`config.mk`:
```
export PLATFORM = ihp-sg13g2
export DESIGN_NAME = mesi_bus_arbiter
export DESIGN_NICKNAME = d
export VERILOG_FILES = /design/src/rtl/mesi_bus_arbiter.sv
export SDC_FILE = /design/constraint.sdc
export NUM_CORES = 1
export LEC_CHECK = 0
export ABC_CLOCK_PERIOD_IN_PS = 3250
export BUFFER_PORTS_ARGS = -buffer_cell sg13g2_buf_4
export CORE_MARGIN = 35
export CORE_UTILIZATION = 55
export DETAILED_ROUTE_END_ITERATION = 8
export PLACE_DENSITY = 0.88
export RECOVER_POWER = 25
export SYNTH_ARGS = -nofsm -noshare
export SYNTH_HDL_FRONTEND = slang
export SYNTH_SLANG_ARGS = --single-unit
export TNS_END_PERCENT = 30
```
`constraint.sdc`:
```
create_clock -name clock -period 3.25 [get_ports clock]
set_clock_uncertainty 0.2 [all_clocks]
set_input_delay 0 -clock clock [delete_from_list [all_inputs] [get_ports clock]]
set_output_delay 0 -clock clock [all_outputs]
set_load 0.03 [all_outputs]
```
`src/rtl/mesi_bus_arbiter.sv`:
```
// mesi_bus_arbiter
//
// Shares the single snooping coherence bus between three L1 controllers.
// A round-robin arbiter picks one requester, the transaction is broadcast
// for one cycle, the other caches' snoop responses are collected, then
// either a dirty-line flush, a memory read/write, or nothing (invalidate)
// is sequenced before a one-cycle completion pulse to the requester.
//
// Ports:
//   clock        single rising-edge clock
//   reset        synchronous, active-high
//   req[2:0]     per-cache bus request, held until that cache's done
//   req_op[5:0]  2 bits per cache: 00 read miss, 01 write miss,
//                10 invalidate (S->M upgrade), 11 writeback
//   req_addr     ADDR_W bits per cache
//   gnt[2:0]     one-hot grant, held from BUS through DONE, zero in IDLE
//   bus_valid    one-cycle broadcast strobe
//   bus_op/bus_addr/bus_src  granted transaction, held like gnt
//   snoop_hit    per-cache line present (S/E/M), sampled in SNOOP
//   snoop_dirty  per-cache line in M, sampled in SNOOP
//   mem_req      memory access request, held until mem_ack
//   mem_we       1 = write (flush / writeback), 0 = read
//   mem_ack      single-cycle memory completion
//   done[2:0]    one-cycle completion pulse to the granted cache
//   shared       valid with done: another cache hit on a read miss
//
// All outputs are registered.

module mesi_bus_arbiter #(
    parameter int ADDR_W = 5
) (
    input  logic                  clock,
    input  logic                  reset,
    input  logic [2:0]            req,
    input  logic [5:0]            req_op,
    input  logic [3*ADDR_W-1:0]   req_addr,
    output logic [2:0]            gnt,
    output logic                  bus_valid,
    output logic [1:0]            bus_op,
    output logic [ADDR_W-1:0]     bus_addr,
    output logic [1:0]            bus_src,
    input  logic [2:0]            snoop_hit,
    input  logic [2:0]            snoop_dirty,
    output logic                  mem_req,
    output logic                  mem_we,
    input  logic                  mem_ack,
    output logic [2:0]            done,
    output logic                  shared
);

    localparam logic [1:0] OP_RD  = 2'b00;
    localparam logic [1:0] OP_INV = 2'b10;
    localparam logic [1:0] OP_WB  = 2'b11;

    typedef enum logic [2:0] {
        S_IDLE,
        S_BUS,
        S_SNOOP,
        S_FLUSH,
        S_MEM,
        S_DONE
    } state_t;

    state_t              state_reg;
    logic [1:0]          last_reg;
    logic [2:0]          gnt_reg;
    logic                bus_valid_reg;
    logic [1:0]          bus_op_reg;
    logic [ADDR_W-1:0]   bus_addr_reg;
    logic [1:0]          bus_src_reg;
    logic                mem_req_reg;
    logic                mem_we_reg;
    logic [2:0]          done_reg;
    logic                shared_reg;
    logic                hit_any_reg;

    // cand[k] is the cache examined k-th in the round-robin search,
    // i.e. (last + 1 + k) mod 3.
    logic [2:0][1:0]     cand;
    // Snoop responses from the source itself are meaningless and masked off.
    logic [2:0]          snoop_mask;

    genvar gi;
    generate
        for (gi = 0; gi < 3; gi++) begin : g_rr
            logic [2:0] sum;
            assign sum        = {1'b0, last_reg} + 3'(gi + 1);
            assign cand[gi]   = (sum >= 3'd3) ? 2'(sum - 3'd3) : sum[1:0];
            assign snoop_mask[gi] = (bus_src_reg != 2'(gi));
        end
    endgenerate

    logic [1:0] win_idx;
    logic       hit_others;
    logic       dirty_others;

    always_comb begin
        win_idx = cand[2];
        if (req[cand[1]]) win_idx = cand[1];
        if (req[cand[0]]) win_idx = cand[0];
    end

    assign hit_others   = |(snoop_hit   & snoop_mask);
    assign dirty_others = |(snoop_dirty & snoop_mask);

    always_ff @(posedge clock) begin
        if (reset) begin
            state_reg     <= S_IDLE;
            last_reg      <= 2'd2;
            gnt_reg       <= '0;
            bus_valid_reg <= 1'b0;
            bus_op_reg    <= '0;
            bus_addr_reg  <= '0;
            bus_src_reg   <= '0;
            mem_req_reg   <= 1'b0;
            mem_we_reg    <= 1'b0;
            done_reg      <= '0;
            shared_reg    <= 1'b0;
            hit_any_reg   <= 1'b0;
        end else begin
            // Single-cycle pulses default low.
            bus_valid_reg <= 1'b0;
            done_reg      <= '0;
            shared_reg    <= 1'b0;
            case (state_reg)
                S_IDLE: begin
                    if (|req) begin
                        state_reg     <= S_BUS;
                        last_reg      <= win_idx;
                        gnt_reg       <= 3'b001 << win_idx;
                        bus_valid_reg <= 1'b1;
                        bus_op_reg    <= req_op[{win_idx, 1'b0} +: 2];
                        bus_addr_reg  <= req_addr[ADDR_W*win_idx +: ADDR_W];
                        bus_src_reg   <= win_idx;
                    end
                end
                S_BUS: begin
                    state_reg <= S_SNOOP;
                end
                S_SNOOP: begin
                    // The flush/memory decision uses the live masked
                    // responses; only hit_any is needed later for shared.
                    hit_any_reg <= hit_others;
                    case (bus_op_reg)
                        OP_WB: begin
                            state_reg   <= S_MEM;
                            mem_req_reg <= 1'b1;
                            mem_we_reg  <= 1'b1;
                        end
                        OP_INV: begin
                            state_reg <= S_DONE;
                            done_reg  <= gnt_reg;
                        end
                        default: begin
                            // A dirty owner supplies the line while it is
                            // written back; no separate memory read follows.
                            state_reg   <= dirty_others ? S_FLUSH : S_MEM;
                            mem_req_reg <= 1'b1;
                            mem_we_reg  <= dirty_others;
                        end
                    endcase
                end
                S_FLUSH, S_MEM: begin
                    if (mem_ack) begin
                        state_reg   <= S_DONE;
                        mem_req_reg <= 1'b0;
                        mem_we_reg  <= 1'b0;
                        done_reg    <= gnt_reg;
                        shared_reg  <= hit_any_reg && (bus_op_reg == OP_RD);
                    end
                end
                S_DONE: begin
                    state_reg    <= S_IDLE;
                    gnt_reg      <= '0;
                    bus_op_reg   <= '0;
                    bus_addr_reg <= '0;
                    bus_src_reg  <= '0;
                end
                default: begin
                    state_reg <= S_IDLE;
                end
            endcase
        end
    end

    assign gnt       = gnt_reg;
    assign bus_valid = bus_valid_reg;
    assign bus_op    = bus_op_reg;
    assign bus_addr  = bus_addr_reg;
    assign bus_src   = bus_src_reg;
    assign mem_req   = mem_req_reg;
    assign mem_we    = mem_we_reg;
    assign done      = done_reg;
    assign shared    = shared_reg;

endmodule

```
==> Word level (Yosys, flattened, before mapping) <==
Cells that the tools add are included.
{ "op_classes": {"addsub": 6, "multipliers": 1, "order_cmp": 5, "eq_ne": 12, "shift": 3, "mux": 31, "bitwise": 5, "reduce_logical": 16} }
{ "ops": {"columns": ["cell", "n"], "rows": [
  ["3-bit 2-to-1 mux", 6],
  ["3-bit case mux with 2 select lines", 3],
  ["15-bit by 6-bit indexed part select with 5-bit output", 1],
  ["2-bit 2-to-1 mux", 7],
  ["3-bit case mux with 4 select lines", 1],
  ["3-bit OR reduction", 4],
  ["5-bit case mux with 2 select lines", 1],
  ["3-bit by 2-bit greater-or-equal comparator with 1-bit output, second input constant", 3],
  ["2-bit != test, second input constant", 4],
  ["2-bit case mux with 2 select lines", 2],
  ["2-bit by 2-bit adder with 3-bit output, second input constant", 2],
  ["3-bit AND", 2],
  ["3-bit by 2-bit equality test with 1-bit output, second input constant", 2],
  ["3-bit equality test, second input constant", 2],
  ["2-bit by 3-bit < comparator with 1-bit output, second input constant", 2],
  ["1-bit case mux with 2 select lines", 3],
  ["2-bit AND reduction", 3],
  ["2-bit nonzero test", 3],
  ["6-bit by 4-bit indexed part select with 2-bit output", 1],
  ["2-bit subtractor, second input constant", 3],
  ["3-bit by 2-bit multiplier with 5-bit output, first input constant", 1],
  ["1-bit 2-to-1 mux", 5],
  ["5-bit 2-to-1 mux", 1],
  ["1-bit binary-select mux with 2-bit select", 2],
  ["other kinds (11)", 15]
]} }
{ "word_totals": {"register_bits": 25, "in_bits": 33, "out_inout_bits": 19, "wordCells": 91} }

==> Depth between registers and ports, before layout <==
Gate-level depths: netlist of run 1.
{ "depth": {"ltp_word": 11, "ltp_mapped": 7, "mapped_depth_nobuf": 5} }

==> Worst setup path after synthesis of run 1 <==
No wires, ideal clock.
{ "synth_timing": {"kind": "reg2reg", "start": "register bus_src_reg[0], in the netlist bus_src[0]", "end": "register state_reg[2]", "setup_ns": 0.123, "arrival_ns": 0.861, "required_ns": 2.927, "path_slack_ns": 2.066, "stages_incl_launch_ff": 6, "path_buffers": 0, "synth_period_minus_slack_ns": 1.184, "path_cell_list": "dfrbpq_1 > mux2_1 > nor3_1 > or3_1 > a221oi_1 > nor2_1"} }
{ "synth_between": {"elab_chain_len": 6, "elab_cells_between_ends": 8, "classes_between": "eq/ne: 2; mux: 3; bitwise: 1; reduce/logical: 2"} }
{ "synth_lines": {"columns": ["element", "line_no", "rtl"], "rows": [
  ["from (decl)", "70", "logic [1:0] bus_src_reg;"],
  ["from (signal assigned)", "134", "bus_src_reg <= win_idx;"],
  ["2-bit by 1-bit != test with 1-bit output (tied with other cells)", "89", "assign snoop_mask[gi] = (bus_src_reg != 2'(gi));"],
  ["3-bit AND *", "104", "assign dirty_others = |(snoop_dirty & snoop_mask);"],
  ["3-bit OR reduction *", "104", null],
  ["3-bit 2-to-1 mux *", "157", "state_reg <= dirty_others ? S_FLUSH : S_MEM;"],
  ["3-bit case mux with 2 select lines *", "144", "case (bus_op_reg)"],
  ["3-bit case mux with 4 select lines *", "125", "case (state_reg)"],
  ["to (signal assigned)", "157", null],
  ["to (decl)", "64", "state_t state_reg;"]
]} }
Mark *: on every way between the ends. The rest lies on a longest branch, timed or not.
A chain may end at the register's enable or synchronous reset.

==> Worst setup path in the final report of run 1 <==
{ "layout_timing": {"start": "register last_reg[1]", "end": "register last_reg[0]"} }
{ "layout_between": {"elab_chain_len": 7, "elab_cells_between_ends": 17, "classes_between": "add/sub: 5; order compare: 3; mux: 9"} }
{ "layout_lines": {"columns": ["element", "line_no", "rtl"], "rows": [
  ["from (decl)", "65", "logic [1:0] last_reg;"],
  ["from (signal assigned)", "129", "last_reg <= win_idx;"],
  ["2-bit by 2-bit adder with 3-bit output", "87", "assign sum = {1'b0, last_reg} + 3'(gi + 1);"],
  ["3-bit by 2-bit greater-or-equal comparator with 1-bit output / 2-bit subtractor (equally long branches)", "88", "assign cand[gi] = (sum >= 3'd3) ? 2'(sum - 3'd3) : sum[1:0];"],
  ["2-bit 2-to-1 mux", "88", null],
  ["1-bit binary-select mux with 2-bit select", "99", "if (req[cand[1]]) win_idx = cand[1];"],
  ["1-bit 2-to-1 mux (implied by the code)", "99", null],
  ["2-bit 2-to-1 mux", "99", null],
  ["2-bit 2-to-1 mux *", "100", "if (req[cand[0]]) win_idx = cand[0];"]
]} }
Mark *: on every way between the ends. The rest lies on a longest branch, timed or not. The select of a mux whose other input is x is not followed.

==> results of run 1 <==
[path summary, 6_finish.rpt]
check,slack (ps),to,startpoint
setup / recovery,1440,last_reg[0]$_SDFFE_PP0P_,last_reg[1]$_SDFFE_PP1P_
hold / removal,10,bus_valid$_SDFF_PP0_,req[0]
setup reg to reg,1440,last_reg[0]$_SDFFE_PP0P_,last_reg[1]$_SDFFE_PP1P_
hold reg to reg,120,done[0]$_SDFF_PP0_,gnt[0]$_SDFFE_PP0P_
[cells in the mapped netlist, drive strengths merged]
| cell | instances |
|---|---|
| and2 | 4 |
| nor2b | 6 |
| mux2 | 9 |
| dfrbpq | 25 |
| inv | 18 |
| a21o | 4 |
| nor2 | 11 |
| nand2b | 13 |
| tiehi | 1 |
| nand3 | 3 |
| a21oi | 11 |
| nand3b | 4 |
| nand2 | 9 |
| or3 | 4 |
| buf | 6 |
| or2 | 1 |
| and3 | 1 |
| o21ai | 21 |
| nor3 | 5 |
| a22oi | 8 |
| a221oi | 1 |
[power breakdown]
| part | switching, W | internal [W] |
|---|---|---|
| Clock | 0.0000685 | 0.0000339 |
| Combinational | 0.000155 | 0.000150 |
| Sequential | 0.0000326 | 0.000485 |
| Total | 0.000257 | 0.000669 |
[layout make-up]
type                       count  share of cell area [%]
clock inverter                 3                   0.427
sequential                    25                    32.0
tie                           25                    4.74
timing repair buffer          81                    28.4
inverter                      18                    2.56
clock buffer                   5                    1.19
multi-input combinational    115                    30.7
[through the flow]
step / setup slack, ps / util (%)
floorplan: 2070 / -
global placement: 1990 / 78.7
detailed placement: 1930 / 78.7
CTS: 1500 / 88.6
global route: 1350 / 86.8
finish: 1440 / 86.8
[worst max-delay path, cell delays in order (launching register included)]
cell and delay [ps]:
dfrbpq_1 260, nand2b_1 130, o21ai_1 80, nor2_1 120
dlygate4sd3_1 410, nand2b_1 70, a21oi_1 70, dlygate4sd3_1 360
[cell families after synthesis]
logic type / after synthesis / share of synthesized area (%)
and+or+nand+nor: 61 / 21.5
AOI/OAI and AO/OA: 45 / 17.2
DFF: 25 / 46.9
buffers and inverters: 24 / 7.85
muxes: 9 / 6.26
other: 1 / 0.278
[what timing repair did]
action | CTS | global route
hold endpoints to repair | 21 | 0
hold buffers | 23 | 0
setup buffers | 0 | 0
[layer usage]
| metal | vias to the layer above | part of all wire [%] | track usage (%) |
|---|---|---|---|
| Metal5 | - | 0 | 0 |
| Metal2 | 725 | 54 | 14.1 |
| Metal1 | 766 | - | - |
| Metal3 | 101 | 37 | 7.06 |
| Metal4 | 0 | 8.9 | 0.544 |
==> impl_metrics.env, run 1 <==
export IMPL_clk_pin_slew_ps=80
export IMPL_cp_arrival_ps=1710
export IMPL_rsz0062_at_grt="false"
export IMPL_criticalPathCategory="reg -> reg"
export IMPL_synthDistinctLibCells=27
export IMPL_cp_end_kind="register"
export IMPL_grt_max_degree=9
export IMPL_ctsResizeCount=0
export IMPL_fmax_mhz=551
export IMPL_ant_nets=0
export IMPL_synthToLayoutAreaGrowth_pct=46.6
export IMPL_power_leakage_nw=74.6
export IMPL_dieArea_mm2=0.0193
export IMPL_ios=52
export IMPL_post_dp_cell_area_mm2=0.00347
export IMPL_powerDensity_mw_per_mm2=242
export IMPL_cp_max_fo=6
export IMPL_die_h_um=139
export IMPL_dpl_cell_count=241
export IMPL_regArea_mm2=0.00122
export IMPL_hold_slack_ps=14.0
export IMPL_worstPathRequired_ps=3150
export IMPL_largest_register_ffs=5
export IMPL_root_buffer="buf_2"
export IMPL_status="completed"
export IMPL_tightest_slew_ps=223
export IMPL_ys_warn_count=1
export IMPL_hold_viol_final=0
export IMPL_grt_pass1_vias=1561
export IMPL_holdPathStages=4
export IMPL_gp_congestion=0.508
export IMPL_core_mm2=0.00441
export IMPL_metal4WireLength_um=676
export IMPL_diodes=0
export IMPL_drt_wirelength_per_cell_um=27.9
export IMPL_vias=1592
export IMPL_ys_top_cells_by_area="dfrbpq_1 (47%), o21ai_1 (7.3%), mux2_1 (6.3%)"
export IMPL_hold_class="in -> reg"
export IMPL_timing_slew_headroom_pct=91.1
export IMPL_syn_inst=165
export IMPL_period_share_pct=55.8
export IMPL_drive_above_1_share_pct=18.0
export IMPL_vdd_drop_max_mv=1.40
export IMPL_core_rowCount=17
export IMPL_fin_nets=304
export IMPL_firstDrtPassIters=4
export IMPL_clock_latency_ps=200
export IMPL_multi_input_area_mm2=0.00117
export IMPL_mostFrequentLayoutCell="buf_4"
export IMPL_timing_final_max_slew_violations=0
export IMPL_grt_pass1_wl_um=11300
export IMPL_vias_per_cell=5.85
export IMPL_yosys_area_top_type="dfrbpq_1"
export IMPL_mostFrequentLayoutCells="buf_4 (40), dfrbpq_1 (25), tiehi (25)"
export IMPL_grt_use_total_pct=5.23
export IMPL_fill_cells=135
export IMPL_synth_area_mm2=0.00261
export IMPL_h_tree_depth=2
export IMPL_fanout_violations=0
export IMPL_reg2reg_depth=7
export IMPL_route_metal3_wl_um=2840
export IMPL_power_w=0.000926
export IMPL_taps=0
export IMPL_fin_crit_ps=1810
export IMPL_grt_ovfl_total=0
export IMPL_start_util_pct=59.2
export IMPL_cts_buffer_depth=2
export IMPL_portBuffers=51
export IMPL_cts_tree="done"
export IMPL_synth_top_area_share_pct=46.9
export IMPL_dp_hpwl_um=5570
export IMPL_numClockSinks=25
export IMPL_setup_viol=0
export IMPL_wirelength_um=7590
export IMPL_antenna_found_initial=0
export IMPL_drtIter0Drc=129
export IMPL_die_x_um=139
export IMPL_startpoint_type="register"
export IMPL_fin_cells=272
export IMPL_cts_buffers=5
export IMPL_synth_area_per_cell_um2=15.8
export IMPL_cap_violations=0
export IMPL_wl_metal2_um=4080
export IMPL_route_detailed_drc=0
export IMPL_ys_seq_area_share_pct=46.9
export IMPL_fin_area_mm2=0.00383
export IMPL_fin_setup_tns_ps=0
export IMPL_ys_seq_elements=25
Power figures use the tool's default switching activity.
==> run 2, diff against run 1 <==
Settings changed: ABC_CLOCK_PERIOD_IN_PS 3250 to 1500, CORE_UTILIZATION 55 to 47, PLACE_DENSITY 0.88 to 0.8.
Clock period 3.25 ns to 1.5 ns, I/O delays scaled along.
==> impl_metrics.env, run 2 (synthesis gave the netlist of run 1 again) <==
export IMPL_worstHoldStart="snoop_dirty[2]"
export IMPL_fin_crit_ps=1340
export IMPL_hold_viol_final=0
export IMPL_vias_per_cell=5.36
export IMPL_synthToLayoutAreaGrowth_pct=52.3
export IMPL_cts_buffers=5
export IMPL_start_util_pct=51.6
export IMPL_grt_max_degree=9
export IMPL_tightest_slew_ps=185
export IMPL_worstPathRequired_ps=1360
export IMPL_multi_input_area_mm2=0.00117
export IMPL_criticalPathCategory="in -> reg"
export IMPL_ant_nets=0
export IMPL_status="completed"
export IMPL_numClockSinks=25
export IMPL_gr_usage_metal3_pct=5.92
export IMPL_crit_chain="dlygate4sd3_1, buf_4, or3_1, nand3b_1, nor2b_2, buf_1, a22oi_1, o21ai_1"
export IMPL_drive_above_1_share_pct=17.9
export IMPL_wirelength_um=7130
export IMPL_cpMaxStageDelayCell="dlygate4sd3_1"
export IMPL_power_leakage_nw=106
export IMPL_taps=0
export IMPL_fin_setup_tns_ps=0
export IMPL_worstReg2RegEnd="gnt[0]$_SDFFE_PP0P_"
export IMPL_grt_ovfl_total=0
export IMPL_vias=1500
export IMPL_use_metal4_pct=0
export IMPL_gp_congestion=0.536
export IMPL_die_x_um=145
export IMPL_cts_buffer_depth=2
export IMPL_cp_end_kind="register"
export IMPL_clk_pin_slew_ps=50
export IMPL_clock_latency_ps=190
export IMPL_vdd_drop_max_mv=7.00
export IMPL_dp_hpwl_um=5380
export IMPL_largest_register_ffs=5
export IMPL_timing_slew_headroom_pct=92.6
export IMPL_ctsResizeCount=0
export IMPL_rsz0062_at_grt="false"
export IMPL_holdPathStages=4
export IMPL_cap_violations=0
export IMPL_route_detailed_drc=0
export IMPL_crit_buf_inv=3
export IMPL_firstDrtPassIters=4
export IMPL_fin_nets=312
export IMPL_regArea_mm2=0.00122
export IMPL_cpPeakStageDelay_ps=360
export IMPL_mostFrequentLayoutCell="buf_4"
export IMPL_antenna_found_initial=0
export IMPL_grt_pass1_vias=1479
export IMPL_cp_max_fo=6
export IMPL_core_mm2=0.00506
export IMPL_cp_arrival_ps=1210
export IMPL_die_h_um=145
export IMPL_post_dp_cell_area_mm2=0.00348
export IMPL_fanout_violations=0
export IMPL_dieArea_mm2=0.0209
export IMPL_mostFrequentLayoutCells="buf_4 (45), dlygate4sd3_1 (30), dfrbpq_1 (25), tiehi (25)"
export IMPL_drtIter0Drc=74
export IMPL_startpoint_type="input port"
export IMPL_period_share_pct=89.6
export IMPL_r2r_start="state_reg[1]$_SDFFE_PP0P_"
export IMPL_core_rowCount=18
export IMPL_timing_final_max_slew_violations=0
export IMPL_reg2reg_depth=6
export IMPL_grt_use_metal2_pct=12.8
export IMPL_diodes=0
export IMPL_powerDensity_mw_per_mm2=508
export IMPL_h_tree_depth=2
export IMPL_cts_tree="done"
export IMPL_fill_cells=196
export IMPL_fmax_mhz=744
export IMPL_root_buffer="buf_4"
export IMPL_holdPathEnd="state_reg[1]$_SDFFE_PP0P_"
export IMPL_drt_wirelength_per_cell_um=25.4
export IMPL_hold_class="in -> reg"
export IMPL_critical_path_top_delay_family="buffers and inverters"
export IMPL_top_usage_layer="Metal2"
export IMPL_grt_pass1_wl_um=10600
export IMPL_regToRegSetupSlack_ps=160
export IMPL_fin_area_mm2=0.00398
export IMPL_grt_use_total_pct=4.49
export IMPL_portBuffers=51
export IMPL_setup_viol=0
export IMPL_ios=52
==> run 2: cell types whose count changed in the layout (fill, tap and decap cells not counted), sizes merged <==
cell and change:
dlygate4sd3 +7, buf +1
==> run 2: final cells by class <==
type | instances | share of cell area, %
timing repair buffer | 89 | 30.4
multi-input combinational | 115 | 29.5
clock inverter | 3 | 0.411
inverter | 18 | 2.46
tie | 25 | 4.56
sequential | 25 | 30.8
clock buffer | 5 | 1.82
==> run 2: worst max path at each step <==
stage	to	depth (start not counted)	start	slack [ps]
floorplan	state_reg[2]$_SDFFE_PP0P_	5	bus_src[0]$_SDFFE_PP0P_	320
CTS	mem_we$_SDFFE_PP0P_	6	state_reg[2]$_SDFFE_PP0P_	170
detailed placement	mem_we$_SDFFE_PP0P_	6	state_reg[2]$_SDFFE_PP0P_	200
global route	gnt[2]$_SDFFE_PP0P_	8	req[2]	90
finish	bus_op[1]$_SDFFE_PP0P_	8	req[1]	160
global placement	mem_we$_SDFFE_PP0P_	6	state_reg[2]$_SDFFE_PP0P_	240
==> run 2: routing by layer <==
metal | wire length (µm) | vias up
Metal2 | 4270 | 672
Metal3 | 2650 | 44
Metal1 | - | 784
Metal4 | 204 | 0
Metal5 | 0 | -
==> run 2: through the flow <==
step | hold WS, ps | utilization (%) | worst slack (ps) | cells | total power (W)
after floorplan | -108 | - | 316 | 189 | 0.00151
final | 14.0 | 78.6 | 156 | 280 | 0.00202
after detailed placement | -47.5 | 68.7 | 197 | 242 | 0.00172
after global placement | -48.6 | 68.7 | 236 | 242 | 0.00170
after global routing | 34.8 | 78.6 | 90.1 | 280 | 0.00210
after CTS | 9.54 | 80.1 | 172 | 280 | 0.00205
==> run 2: timing repair <==
action	CTS	global route
setup buffers	0	0
hold buffers	30	0
hold endpoints to repair	21	0
==> run 2: report_power, final <==
part	switching (W)	internal [W]
Combinational	0.000321	0.000295
Sequential	0.0000656	0.00106
Clock	0.000149	0.000129
==> run 2: worst reg2reg max path, stage by stage (launching register included) <==
cell and delay [ps]:
dfrbpq_1 230, nor2_2 160, nand3_1 160, inv_1 80, nand2b_1 80, buf_1 170, o21ai_1 130
==> run 3, diff against run 2 <==
Settings changed: PLACE_DENSITY 0.8 to 0.78.
==> impl_metrics.env, run 3 (synthesis gave the netlist of run 1 again) <==
export IMPL_clk_pin_slew_ps=50
export IMPL_largest_register_ffs=5
export IMPL_ios=52
export IMPL_grt_pass1_wl_um=10900
export IMPL_cp_max_fo=6
export IMPL_drive_above_1_share_pct=17.9
export IMPL_root_buffer="buf_4"
export IMPL_crit_buf_inv=1
export IMPL_regArea_mm2=0.00122
export IMPL_status="completed"
export IMPL_power_leakage_nw=104
export IMPL_core_mm2=0.00506
export IMPL_hold_class="in -> reg"
export IMPL_fin_setup_tns_ps=0
export IMPL_grt_ovfl_total=0
export IMPL_fanout_violations=0
export IMPL_mostFrequentLayoutCells="buf_4 (45), dlygate4sd3_1 (30), dfrbpq_1 (25), tiehi (25)"
export IMPL_fill_cells=207
export IMPL_worstPathRequired_ps=1360
export IMPL_fin_crit_ps=1360
export IMPL_timing_final_max_slew_violations=0
export IMPL_dp_hpwl_um=5510
export IMPL_cts_buffer_depth=2
export IMPL_die_h_um=145
export IMPL_wirelength_um=7220
export IMPL_fmax_mhz=734
export IMPL_start_util_pct=51.6
export IMPL_cp_end_kind="register"
export IMPL_grt_max_degree=9
export IMPL_holdBufCountCts=30
export IMPL_cpPeakStageDelay_ps=420
export IMPL_setup_viol=0
export IMPL_vdd_drop_max_mv=2.96
export IMPL_cts_buffers=5
export IMPL_final_util_pct=78.6
export IMPL_clock_latency_ps=190
export IMPL_startpoint_type="register"
export IMPL_reg2reg_depth=5
export IMPL_drt_wirelength_per_cell_um=25.8
export IMPL_hold_viol_final=0
export IMPL_die_x_um=145
export IMPL_route_detailed_drc=0
export IMPL_drtIter0Drc=95
export IMPL_synthToLayoutAreaGrowth_pct=52.3
export IMPL_numClockSinks=25
export IMPL_taps=0
export IMPL_critical_path_top_delay_family="buffers and inverters"
export IMPL_core_rowCount=18
export IMPL_cap_violations=0
export IMPL_criticalPathCategory="reg -> reg"
export IMPL_period_share_pct=90.9
export IMPL_cp_arrival_ps=1230
export IMPL_firstDrtPassIters=4
export IMPL_ctsResizeCount=0
export IMPL_dieArea_mm2=0.0209
export IMPL_cpMaxStageDelayCell="dlygate4sd3_1"
export IMPL_timing_slew_headroom_pct=91.7
export IMPL_rsz0062_at_grt="false"
export IMPL_grt_pass1_vias=1514
export IMPL_tightest_slew_ps=209
export IMPL_mostFrequentLayoutCell="buf_4"
export IMPL_path_depth=5
export IMPL_multi_input_area_mm2=0.00117
export IMPL_grt_use_total_pct=4.57
export IMPL_holdPathStages=6
export IMPL_fin_nets=312
export IMPL_antenna_found_initial=0
export IMPL_gp_congestion=0.526
export IMPL_cts_tree="done"
export IMPL_h_tree_depth=2
export IMPL_crit_chain="nand2b_1, o21ai_1, nand2b_1, dlygate4sd3_1, o21ai_1"
export IMPL_diodes=0
export IMPL_vias=1488
export IMPL_ant_nets=0
export IMPL_powerDensity_mw_per_mm2=508
export IMPL_vias_per_cell=5.31
export IMPL_cts_setup_buffers=0
export IMPL_portBuffers=51
run 3: cell counts in the layout (fill, tap and decap cells not counted):
No cell type changed its count.
run 3: routing by layer:
layer,vias to the layer above,track usage [%],wire (µm)
Metal1,782,-,-
Metal2,664,12.8,4440
Metal3,42,6.17,2610
Metal4,0,0,168
Metal5,-,0,0
run 3: final cells by class:
class | instances | share of cell area, %
clock buffer | 5 | 1.82
clock inverter | 3 | 0.411
inverter | 18 | 2.46
multi-input combinational | 115 | 29.5
sequential | 25 | 30.8
tie | 25 | 4.56
timing repair buffer | 89 | 30.4
run 3: path summary, 6_finish.rpt:
kind                                          startpoint                        to  slack [ps]
worst max-delay path            last_reg[0]$_SDFFE_PP0P_  last_reg[1]$_SDFFE_PP1P_         140
worst min-delay path                              req[0]   bus_src[0]$_SDFFE_PP0P_          10
worst max register to register  last_reg[0]$_SDFFE_PP0P_  last_reg[1]$_SDFFE_PP1P_         140
worst min register to register       gnt[2]$_SDFFE_PP0P_        done[2]$_SDFF_PP0_          90
run 3: worst min-delay path: stages:
cell	delay (ps)
buf_4	80
nand2_1	50
a21oi_1	80
nor2_1	50
nand2b_1	50
a21oi_1	50
run 3: through the flow:
stage / hold slack [ps] / setup slack, ps / cells / cell area, µm² / total power [W]
after floorplan: -108 / 316 / 189 / 2790 / 0.00151
after global placement: -56.4 / 284 / 242 / 3480 / 0.00170
after detailed placement: -51.2 / 224 / 242 / 3480 / 0.00172
after CTS: 5.55 / 137 / 280 / 4060 / 0.00204
after global routing: 32.1 / 55.0 / 280 / 3980 / 0.00211
final: 11.8 / 137 / 280 / 3980 / 0.00202
run 3: report_power, final:
part | switching, W | total, W | internal, W
registers | 0.0000670 | 0.00113 | 0.00106
clock network | 0.000148 | 0.000277 | 0.000129
logic | 0.000321 | 0.000619 | 0.000297
total | 0.000536 | 0.00202 | 0.00149
